File: src/rtl/icache_fill_ctrl.sv
// I-cache miss / line-fill controller.
// Accepts a stage-2 miss, picks a one-hot victim way (round robin), issues a
// single burst read, and streams the returned beats into the data bank while
// forwarding the requested word to fetch.
// Optional feature macro: ICACHE_FILL_CRITICAL_WORD_FIRST_EN
//   defined   : burst starts at the requested word and wraps around the line
//   undefined : burst starts at the line base, words in order 0..LINE_WORDS-1
//
// state | meaning
// IDLE  | waiting for a miss, no outstanding work
// REQ   | burst request held until memory accepts it
// FILL  | collecting beats, writing the data bank, forwarding the critical word
module icache_fill_ctrl #(
  parameter int WAYS       = 2,
  parameter int LINES      = 64,
  parameter int LINE_WORDS = 8,
  localparam int LINE_ADDR_W = $clog2(LINES),
  localparam int SUB_W       = $clog2(LINE_WORDS)
) (
  input  logic                         clk,
  input  logic                         rst,
  input  logic                         miss,
  input  logic [31:0]                  miss_addr,
  input  logic                         flush,
  output logic                         busy,
  output logic                         mem_req,
  output logic [31:0]                  mem_addr,
  input  logic                         mem_ack,
  input  logic                         mem_rvalid,
  input  logic [31:0]                  mem_rdata,
  output logic                         update,
  output logic [WAYS-1:0]              update_way,
  output logic [WAYS-1:0]              data_we,
  output logic [LINE_ADDR_W+SUB_W-1:0] data_addr,
  output logic [31:0]                  data_wdata,
  output logic                         fwd_valid,
  output logic [31:0]                  fwd_data,
  output logic                         fill_done
);

  typedef enum logic [1:0] {IDLE, REQ, FILL} state_t;

  localparam logic [SUB_W:0] LAST_CNT = (SUB_W+1)'(LINE_WORDS - 1);

  state_t                  state;
  logic [WAYS-1:0]         victim_q;
  logic [SUB_W:0]          cnt_q;
  logic [LINE_ADDR_W-1:0]  line_q;
  logic [SUB_W-1:0]        off_q;
  logic                    discard_q;

  logic                    beat;
  logic                    last_beat;
  logic [SUB_W-1:0]        beat_word;
  logic [WAYS-1:0]         victim_rot;
  logic [31:0]             burst_addr;
  logic                    unused_addr_bits;

  // Byte offset within a word never matters for an instruction line fill.
  assign unused_addr_bits = ^miss_addr[1:0];

  assign beat       = (state == FILL) && mem_rvalid;
  assign last_beat  = beat && (cnt_q == LAST_CNT);
  // Rotate left by one; the right-shift term wraps the top way back to way 0.
  assign victim_rot = (victim_q << 1) | (victim_q >> (WAYS - 1));

`ifdef ICACHE_FILL_CRITICAL_WORD_FIRST_EN
  assign burst_addr = {miss_addr[31:2], 2'b00};
  assign beat_word  = off_q + cnt_q[SUB_W-1:0];
`else
  assign burst_addr = {miss_addr[31:SUB_W+2], {(SUB_W+2){1'b0}}};
  assign beat_word  = cnt_q[SUB_W-1:0];
`endif

  // Sequencing: latch the miss, hold the request, count beats, rotate victim.
  always_ff @(posedge clk) begin
    if (rst) begin
      state     <= IDLE;
      victim_q  <= WAYS'(1);
      cnt_q     <= '0;
      line_q    <= '0;
      off_q     <= '0;
      discard_q <= 1'b0;
    end else begin
      case (state)
        IDLE: begin
          if (miss && !flush) begin
            state     <= REQ;
            line_q    <= miss_addr[SUB_W+2 +: LINE_ADDR_W];
            off_q     <= miss_addr[2 +: SUB_W];
            cnt_q     <= '0;
            discard_q <= 1'b0;
          end
        end
        REQ: begin
          // An accepted burst cannot be recalled, so ack beats a same-cycle flush.
          if (mem_ack) begin
            state     <= FILL;
            discard_q <= flush;
          end else if (flush) begin
            state <= IDLE;
          end
        end
        FILL: begin
          if (flush) discard_q <= 1'b1;
          if (beat) cnt_q <= cnt_q + (SUB_W+1)'(1);
          if (last_beat) begin
            state     <= IDLE;
            victim_q  <= victim_rot;
            cnt_q     <= '0;
            discard_q <= 1'b0;
          end
        end
        default: state <= IDLE;
      endcase
    end
  end

  // Strobes follow the state and the current beat so they line up with memory.
  always_comb begin
    busy       = (state != IDLE);
    mem_req    = (state == REQ);
    mem_addr   = mem_req ? burst_addr : 32'h0;
    update     = mem_req && mem_ack;
    update_way = update ? victim_q : '0;
    data_we    = beat ? victim_q : '0;
    data_addr  = {line_q, beat_word};
    data_wdata = mem_rdata;
    fwd_valid  = beat && (beat_word == off_q) && !discard_q && !flush;
    fwd_data   = mem_rdata;
    fill_done  = last_beat;
  end

endmodule
File: config.mk
export PLATFORM = ihp-sg13g2
export DESIGN_NAME = icache_fill_ctrl
export DESIGN_NICKNAME = d
export VERILOG_FILES = /design/src/rtl/icache_fill_ctrl.sv
export SDC_FILE = /design/constraint.sdc
export NUM_CORES = 1
export LEC_CHECK = 0
export BUFFER_PORTS_ARGS = -buffer_cell sg13g2_buf_2
export CORE_ASPECT_RATIO = 1.4
export CORE_MARGIN = 17
export CORE_UTILIZATION = 39
export DETAILED_ROUTE_END_ITERATION = 6
export MAX_ROUTING_LAYER = Metal4
export PLACE_DENSITY = 0.9
export SLEW_MARGIN = 20
export SYNTH_ARGS = -nofsm -noshare
export SYNTH_HDL_FRONTEND = slang
export SYNTH_SLANG_ARGS = --single-unit
File: constraint.sdc
create_clock -name clk -period 1.5 [get_ports clk]
set_input_delay 0.075 -clock clk [delete_from_list [all_inputs] [get_ports clk]]
set_output_delay 0.075 -clock clk [all_outputs]
set_load 0.005 [all_outputs]
==> flow_metrics.env, run 1 <==
export IMPL_outcome="finished clean"
export IMPL_fin_cells=251
export IMPL_htree_levels=2
export IMPL_dp_cells=244
export IMPL_dpl_hpwl_um=4668
export IMPL_finalCritPeriodShare=0.8226
export IMPL_post_cts_repair_setup_buffers=0
export IMPL_reg2reg_slack_ns=0.48
export IMPL_cts_sinks=18
export IMPL_routed_wl_um=5435
export IMPL_min_to="cnt_q[2]"
export IMPL_avgSynthCellArea_sq_um=11.70
export IMPL_cts_buffers_inserted=5
export IMPL_cts_root_buffer="buf_4"
export IMPL_drt_iter0_markers=67
export IMPL_gp_congestion=0.7559
export IMPL_antenna_found_initial=0
export IMPL_syn_area_sq_um=2480
export IMPL_vias=1188
export IMPL_drc=0
export IMPL_yosys_warnings=1
export IMPL_core_sq_um=6053
export IMPL_grt_max_degree=9
export IMPL_tapCellCount=0
export IMPL_hold_viol_final=0
export IMPL_fmax_mhz=810.5
export IMPL_drive_gt1_frac=0.3426
export IMPL_drv_slew=0
export IMPL_max_slew_margin_rel=0.9085
export IMPL_synth_cells=212
export IMPL_io_pins=184
export IMPL_wl_per_cell_um=21.65
export IMPL_fin_skew_ns=0.001632
export IMPL_worstHoldPathType="input port to register"
export IMPL_rr_endpoint="victim_q[0]"
export IMPL_die_h_um=128.4
export IMPL_grt_pass1_vias=1268
export IMPL_holdPathStages=2
export IMPL_cts_tree="done"
export IMPL_overflow=0
export IMPL_setup_worst_path_class="register to primary output"
export IMPL_power_density_nw_per_um2=353.7
export IMPL_critical_path_required_ns=1.42
export IMPL_via_per_inst=4.733
export IMPL_numPortBuffers=80
export IMPL_clk_path_buf_depth=2
export IMPL_whs_ns=0.04004
export IMPL_ys_ff_latch=18
export IMPL_worstReg2RegStart="cnt_q[2]"
export IMPL_nets=321
export IMPL_min_period_ns=1.234
export IMPL_initial_core_util=0.4098
export IMPL_die_area_sq_um=13020
export IMPL_dieWidth_um=101.4
export IMPL_cp_max_fo=8
export IMPL_arrival_ns=1.16
export IMPL_rsz0062_at_grt="false"
export IMPL_grt_pass1_wl_um=8280
export IMPL_final_area_sq_um=2941
export IMPL_startpoint_type="register"
export IMPL_r2r_cells=4
export IMPL_leakagePower_nw=208.5
export IMPL_cap_violations=0
export IMPL_fin_tns_setup_ns=0
export IMPL_synthToLayoutAreaGrowth_pct=18.58
export IMPL_rows=24
export IMPL_hold_start="rst"
export IMPL_drv_fanout=0
export IMPL_setup_slack_ns=0.2661
export IMPL_setup_viol=0
export IMPL_grtUsageTotal=0.08356
export IMPL_clkTransAtPathRegs_ns=0.04
export IMPL_antenna_left=0
export IMPL_end_kind="primary output"
export IMPL_synth_cell_types=21
export IMPL_dr_pass1_iters=4
export IMPL_cts_hold_buf=0
export IMPL_synth_seq_area_share=0.3555
export IMPL_cts_resized=0
export IMPL_place_ws_ns=0.4552
export IMPL_ir_worst_vdd_v=0.005234
export IMPL_worstMarginPinSlew_ns=0.2294
export IMPL_placed_area_sq_um=2858
export IMPL_insertion_delay_ns=0.19
export IMPL_diodes=0
logic make-up (layout without fill, tap and decap cells):
family          Yosys count  in the layout  synth area share
compound gates           17             17           0.06218
xor+xnor                  5              5           0.02926
buf+inv                  84            102            0.2421
flops                    18             18            0.3555
mux                       1              1          0.007315
other cells               2             23          0.005852
simple gates             85             85            0.2977
worst max-delay path: stages (launching register included):
cell      delay (ns)
dfrbpq_1        0.21
nor2b_1         0.22
buf_1           0.18
buf_1           0.16
and2_1          0.12
buf_2           0.08
cells in the final DEF, fill, tap and decap left out:
cell	instances
nor2_1	4
buf_2	80
o21ai_1	3
mux2_1	1
nand2b_1	3
tielo	5
nand3_1	4
dfrbpq_1	18
nand3b_1	2
a21oi_1	14
nand4_1	4
xnor2_1	4
nor3_2	1
buf_1	10
nor3_1	3
inv_1	7
nor2b_1	4
xor2_1	1
and2_1	33
or2_1	1
nand2_1	26
tiehi	18
buf_4	5
synth_stat cells:
cell type  count  area [sq um]
or2_1          1         9.072
nor3_1         3         27.22
nor2_1         4         29.03
tielo          1         7.258
nand2_1       26         188.7
tiehi          1         7.258
dfrbpq_1      18         881.8
a21oi_1       14         127.0
nor2b_1        4         36.29
mux2_1         1         18.14
nor3_2         1         16.33
xor2_1         1         14.52
and2_1        33         299.4
xnor2_1        4         58.06
o21ai_1        3         27.22
inv_1          5         27.22
nand3b_1       2         25.40
nand4_1        4         43.55
buf_1         79         573.4
nand2b_1       3         27.22
nand3_1        4         36.29
stage by stage:
stage / power [mW] / util
after floorplan: 0.7787 / -
after global routing: 1.084 / 0.4859
final: 1.040 / 0.4859
after global placement: 0.8037 / 0.4721
after CTS: 1.047 / 0.4859
after detailed placement: 0.8081 / 0.4721
report_power, final:
group,internal [mW],total (mW),switching (mW)
Clock,0.126,0.240,0.113
Sequential,0.668,0.675,0.00736
Combinational,0.0651,0.126,0.0605
cell type report:
| cell class | instances | area [sq um] |
|---|---|---|
| flip-flops and latches | 18 | 881.8 |
| repair buffers | 90 | 798.3 |
| clock inverters | 2 | 10.89 |
| fillers | 377 | 3112 |
| multi-input cells | 108 | 983.4 |
| tie cells | 23 | 166.9 |
| inverters | 5 | 27.22 |
| clock buffers | 5 | 72.58 |
layer usage:
layer,vias up,wire (um),track usage
Metal3,21,2397,0.09079
Metal4,0,49,0.003918
Metal2,506,2987,0.1528
Metal5,-,0,-
Metal1,661,-,-
sequential cells by signal, summed over array words and instances (netlist names):
name       cells
cnt_q          4
state          2
off_q          3
discard_q      1
line_q         6
victim_q       2
worst max-delay path by stage:
stage | to | from | depth (start not counted) | slack [ns]
5_1_grt | mem_addr[31] | state[0] | 5 | 0.13
2_1_floorplan | victim_q[0] | state[1] | 4 | 0.54
3_5_place_dp | mem_addr[21] | state[0] | 5 | 0.46
3_3_place_gp | mem_addr[31] | state[0] | 5 | 0.48
4_1_cts | mem_addr[21] | state[0] | 5 | 0.24
6_report | mem_addr[21] | state[0] | 5 | 0.27
No activity file was read; power rests on OpenSTA's default activity.
==> inputs of run 2 (changes only) <==
--- a/config.mk
+++ b/config.mk
@@ -8,10 +8,10 @@
 export BUFFER_PORTS_ARGS = -buffer_cell sg13g2_buf_2
 export CORE_ASPECT_RATIO = 1.4
 export CORE_MARGIN = 17
-export CORE_UTILIZATION = 39
+export CORE_UTILIZATION = 36
 export DETAILED_ROUTE_END_ITERATION = 6
 export MAX_ROUTING_LAYER = Metal4
-export PLACE_DENSITY = 0.9
+export PLACE_DENSITY = 0.84
 export SLEW_MARGIN = 20
 export SYNTH_ARGS = -nofsm -noshare
 export SYNTH_HDL_FRONTEND = slang
==> constraint.sdc (replaced) <==
create_clock -name clk -period 1.21 [get_ports clk]
set_input_delay 0.0605 -clock clk [delete_from_list [all_inputs] [get_ports clk]]
set_output_delay 0.0605 -clock clk [all_outputs]
set_load 0.005 [all_outputs]
==> run 2 against run 1 <==
Setup slack got worse by 0.15 ns. Combinational power increased by 27%. Cell area increased by 0.99%. First-iteration DRC count decreased by 13%. Via count increased by 3.8%. Sequential cell count unchanged. Core utilization decreased by 3.4 points. Sequential share of layout area decreased by 0.29 points. Die area increased by 5.8%. Critical path type unchanged. Largest power group unchanged. Highest routed layer unchanged.
==> flow_metrics.env, run 2 (synthesized netlist as in run 1, its figures left out) <==
export IMPL_drive_gt1_frac=0.3465
export IMPL_clkTransAtPathRegs_ns=0.04
export IMPL_gp_congestion=0.7506
export IMPL_vias=1233
export IMPL_cap_violations=0
export IMPL_hold_viol_final=0
export IMPL_final_util=0.4516
export IMPL_cts_hold_buf=0
export IMPL_die_h_um=132.2
export IMPL_final_common_cell="buf_2"
export IMPL_register_area_sq_um=881.8
export IMPL_worstReg2RegStart="cnt_q[1]"
export IMPL_diodes=0
export IMPL_p_total_mw=1.295
export IMPL_nets=324
export IMPL_wl_per_cell_um=22.62
export IMPL_cts_buffers_inserted=5
export IMPL_end_kind="primary output"
export IMPL_numPortBuffers=80
export IMPL_multi_input_area_sq_um=988.8
export IMPL_cp_max_fo=8
export IMPL_worstHoldPathType="input port to register"
export IMPL_core_sq_um=6577
export IMPL_power_density_nw_per_um2=436.0
export IMPL_outcome="finished clean"
export IMPL_max_slew_margin_rel=0.9178
export IMPL_synthToLayoutAreaGrowth_pct=19.75
export IMPL_cts_sinks=18
export IMPL_crit_end="mem_addr[15]"
export IMPL_drc=0
export IMPL_layout_common_cells="81 x buf_2, 33 x and2_1, 26 x nand2_1, 18 x dfrbpq_1, 18 x tiehi"
export IMPL_grtUsageTotal=0.08263
export IMPL_placed_area_sq_um=2881
export IMPL_dpl_hpwl_um=4956
export IMPL_routed_wl_um=5746
export IMPL_dr_pass1_iters=5
export IMPL_post_cts_repair_setup_buffers=0
export IMPL_fmax_mhz=917.1
export IMPL_drt_iter0_markers=58
export IMPL_worstMarginPinSlew_ns=0.2061
export IMPL_tapCellCount=0
export IMPL_drv_slew=0
export IMPL_rsz0062_at_grt="false"
export IMPL_dieWidth_um=104.2
export IMPL_grt_pass1_wl_um=8798
export IMPL_fillers=435
export IMPL_top_register="line_q"
export IMPL_cp_startpoint="state[0]"
export IMPL_reg_largest_list="line_q (6), cnt_q (4), off_q (3)"
export IMPL_antenna_found_initial=0
export IMPL_antenna_left=0
export IMPL_largest_reg_flops=6
export IMPL_insertion_delay_ns=0.19
export IMPL_fin_skew_ns=0.001561
export IMPL_reg2reg_slack_ns=0.17
export IMPL_cts_resized=0
export IMPL_arrival_ns=1.03
export IMPL_rows=25
export IMPL_critical_path_required_ns=1.15
export IMPL_setup_viol=0
export IMPL_leakagePower_nw=234.8
export IMPL_ir_worst_vdd_v=0.004712
export IMPL_r2r_cells=4
export IMPL_via_per_inst=4.854
export IMPL_min_period_ns=1.090
export IMPL_overflow=0
export IMPL_cts_root_buffer="buf_4"
export IMPL_grt_pass1_vias=1343
export IMPL_cts_tree="done"
export IMPL_rr_endpoint="victim_q[0]"
export IMPL_startpoint_type="register"
export IMPL_clk_path_buf_depth=2
export IMPL_io_pins=184
export IMPL_drv_fanout=0
export IMPL_grt_max_degree=9
export IMPL_setup_worst_path_class="register to primary output"
export IMPL_initial_core_util=0.3771
export IMPL_final_area_sq_um=2970
export IMPL_die_area_sq_um=13770
export IMPL_htree_levels=2
export IMPL_fin_tns_setup_ns=0
export IMPL_finalCritPeriodShare=0.9011
==> run 2: changes by cell type in the layout (fill, tap and decap cells not counted), sizes merged <==
cell | previous run | this run
buf | 95 | 98
==> run 2: layout make-up <==
| class | count | share of cell area |
|---|---|---|
| multi-input cells | 108 | 0.3329 |
| inverters | 5 | 0.009163 |
| flip-flops and latches | 18 | 0.2969 |
| clock buffers | 5 | 0.02443 |
| tie cells | 23 | 0.05620 |
| clock inverters | 2 | 0.003665 |
| repair buffers | 93 | 0.2767 |
==> run 2: per-layer routing <==
metal / global-route usage / vias to the layer above / wire (um)
Metal5: - / - / 0
Metal4: 0.002448 / 0 / 40
Metal3: 0.08753 / 23 / 2495
Metal2: 0.1563 / 537 / 3211
Metal1: - / 673 / -
==> run 2: metrics by stage <==
stage                     worst slack [ns]  hold WS, ns  cells
after floorplan                     0.2478       0.1497    233
after global placement              0.2354       0.1210    247
after detailed placement            0.1870       0.1210    247
after CTS                           0.1052      0.01416    254
after global routing               0.02238      0.01780    254
final                               0.1196      0.01649    254
==> run 2: worst min path at each step <==
stage	depth (start not counted)	end	slack (ns)	start
6_report	2	state[0]	0.02	rst
5_1_grt	2	state[0]	0.02	rst
3_5_place_dp	0	data_wdata[0]	0.12	mem_rdata[0]
3_3_place_gp	0	data_wdata[0]	0.12	mem_rdata[0]
2_1_floorplan	1	fwd_valid	0.15	flush
4_1_cts	2	state[0]	0.01	rst
==> run 2: where the power goes <==
| group | internal, mW | switching [mW] |
|---|---|---|
| Clock | 0.157 | 0.141 |
| Combinational | 0.0828 | 0.0770 |
| Sequential | 0.827 | 0.0101 |
==> run 2: worst max-delay path, stage by stage (launching register included) <==
cell      delay [ns]
dfrbpq_1        0.21
nor2b_1         0.14
buf_2           0.14
buf_1           0.16
and2_1          0.12
buf_2           0.08
==> inputs of run 3 (changes only) <==
==> constraint.sdc (replaced) <==
create_clock -name clk -period 1.21 [get_ports clk]
set_input_delay 0.242 -clock clk [delete_from_list [all_inputs] [get_ports clk]]
set_output_delay 0.242 -clock clk [all_outputs]
set_load 0.005 [all_outputs]
==> run 3 against run 2 <==
Combinational power hardly changed. Routed wire length is 2.4% lower. Largest cell class unchanged. Final cell count is 2.4% higher. Setup slack got worse by 0.040 ns. Clock skew grew 0.0016 ns. Via count down 0.97%. Core utilization is 1.1 points higher. Die area is the same. Maximum frequency decreased by 3.5%. Sequential power about the same.
==> flow_metrics.env, run 3 (synthesized netlist as in run 1, its figures left out) <==
export IMPL_largest_reg_flops=6
export IMPL_cp_cell_sequence="nor2b_2 -> buf_2 -> buf_4 -> and2_1 -> buf_2"
export IMPL_dpl_hpwl_um=4825
export IMPL_final_common_cell="buf_2"
export IMPL_fin_skew_ns=0.003141
export IMPL_power_density_nw_per_um2=425.6
export IMPL_grtUsageTotal=0.07852
export IMPL_nets=330
export IMPL_outcome="finished clean"
export IMPL_intPower_mw=1.071
export IMPL_cap_violations=0
export IMPL_worstMarginPinSlew_ns=0.1595
export IMPL_multi_input_area_sq_um=997.9
export IMPL_vias=1221
export IMPL_netSwitchingFraction=0.1720
export IMPL_overflow=0
export IMPL_pwr_share_comb=0.126
export IMPL_die_area_sq_um=13770
export IMPL_clk_path_buf_depth=2
export IMPL_final_util=0.4623
export IMPL_placed_area_sq_um=2889
export IMPL_dr_pass1_iters=4
export IMPL_max_slew_margin_rel=0.9364
export IMPL_routed_wl_um=5610
export IMPL_reg_largest_list="line_q (6), cnt_q (4), off_q (3)"
export IMPL_gp_congestion=0.7414
export IMPL_initial_core_util=0.3771
export IMPL_critical_path_required_ns=0.97
export IMPL_antenna_found_initial=0
export IMPL_cts_buffers_inserted=5
export IMPL_slowest_delay_ns=0.20
export IMPL_drv_fanout=0
export IMPL_drive_gt1_frac=0.3731
export IMPL_tapCellCount=0
export IMPL_cts_root_buffer="buf_4"
export IMPL_grt_pass1_vias=1236
export IMPL_drc=0
export IMPL_p_total_mw=1.294
export IMPL_crit_path_frequent_cell="buf_2"
export IMPL_arrival_ns=0.89
export IMPL_setup_viol=0
export IMPL_via_per_inst=4.696
export IMPL_sequentialPowerShare=0.648
export IMPL_register_area_sq_um=889.1
export IMPL_rows=25
export IMPL_cts_hold_buf=0
export IMPL_drv_slew=0
export IMPL_hold_viol_final=0
export IMPL_diodes=0
export IMPL_wl_per_cell_um=21.58
export IMPL_clkTransAtPathRegs_ns=0.04
export IMPL_cts_sinks=18
export IMPL_critical_path_slowest_cell="dfrbpq_2"
export IMPL_min_period_ns=1.130
export IMPL_fin_cells=260
export IMPL_grt_max_degree=9
export IMPL_cp_max_fo=7
export IMPL_p_sw_mw=0.2226
export IMPL_end_kind="primary output"
export IMPL_die_h_um=132.2
export IMPL_ir_worst_vdd_v=0.003294
export IMPL_grt_pass1_wl_um=8316
export IMPL_clkPwrFrac=0.226
export IMPL_cts_tree="done"
export IMPL_layout_common_cells="83 x buf_2, 33 x and2_1, 26 x nand2_1, 18 x tiehi, 15 x buf_1"
export IMPL_drt_iter0_markers=48
export IMPL_core_sq_um=6577
export IMPL_fillers=429
export IMPL_fmax_mhz=885.0
export IMPL_io_pins=184
export IMPL_final_area_sq_um=3041
export IMPL_top_register="line_q"
export IMPL_antenna_left=0
export IMPL_numPortBuffers=80
export IMPL_htree_levels=2
export IMPL_worstHoldPathType="input port to register"
export IMPL_leakagePower_nw=233.6
export IMPL_rsz0062_at_grt="false"
export IMPL_setup_worst_path_class="register to primary output"
export IMPL_synthToLayoutAreaGrowth_pct=22.60
export IMPL_dieWidth_um=104.2
export IMPL_finalCritPeriodShare=0.9339
export IMPL_insertion_delay_ns=0.19
export IMPL_dp_cells=248
export IMPL_startpoint_type="register"
export IMPL_fin_tns_setup_ns=0
-- run 3: cell types whose count changed in the layout (fill, tap and decap cells not counted), moves of 2 or more --
cell	change
dfrbpq_1	-4
dfrbpq_2	+4
buf_1	+3
buf_2	+2
-- run 3: what timing repair did --
item / in CTS / in global routing
gates resized for setup: 4 / 7
endpoints found under the setup margin: 19 / 25
setup buffers: 1 / 4
pin swaps: 0 / 2
endpoints found under the hold margin: 0 / 0
-- run 3: area by class of cell --
type,count,area share
tie,23,0.05489
sequential,18,0.2924
multi-input combinational,108,0.3282
inverter,5,0.008950
timing repair buffer,99,0.2882
clock buffer,5,0.02387
clock inverter,2,0.003580
-- run 3: power by group through the flow --
stage               Clock [mW]  Sequential (mW)  Combinational (mW)
floorplan                    0            0.844               0.121
global placement             0            0.845               0.155
detailed placement           0            0.846               0.159
CTS                      0.301            0.837               0.161
global route             0.331            0.840               0.182
finish                   0.292            0.839               0.163
-- run 3: worst paths after layout --
kind	start	end	slack [ns]	cells after the start
setup / recovery	state[0]	mem_addr[15]	0.08	5
hold reg to reg	line_q[1]	line_q[1]	0.30	2
setup reg to reg	cnt_q[2]	victim_q[0]	0.17	5
hold / removal	rst	line_q[3]	0.21	2
-- run 3: metrics by stage --
stage / setup slack (ns) / hold WS (ns)
after floorplan: 0.2164 / 0.2853
after global placement: 0.1830 / 0.2838
after detailed placement: 0.1711 / 0.2921
after CTS: 0.001362 / 0.2040
after global routing: 0.005520 / 0.1985
final: 0.08002 / 0.2098
-- run 3: worst max-delay path, delay by kind of cell (launching register included) --
kind                   cells  cell delay [ns]
and+or+nand+nor            2             0.20
buffers and inverters      3             0.30
DFF                        1             0.20
-- run 3: per-layer routing --
metal | vias to the layer above | global-route usage | wire length, um
Metal2 | 528 | 0.1417 | 3085
Metal3 | 17 | 0.08833 | 2454
Metal5 | - | - | 0
Metal4 | 0 | 0.002448 | 70
Metal1 | 676 | - | -
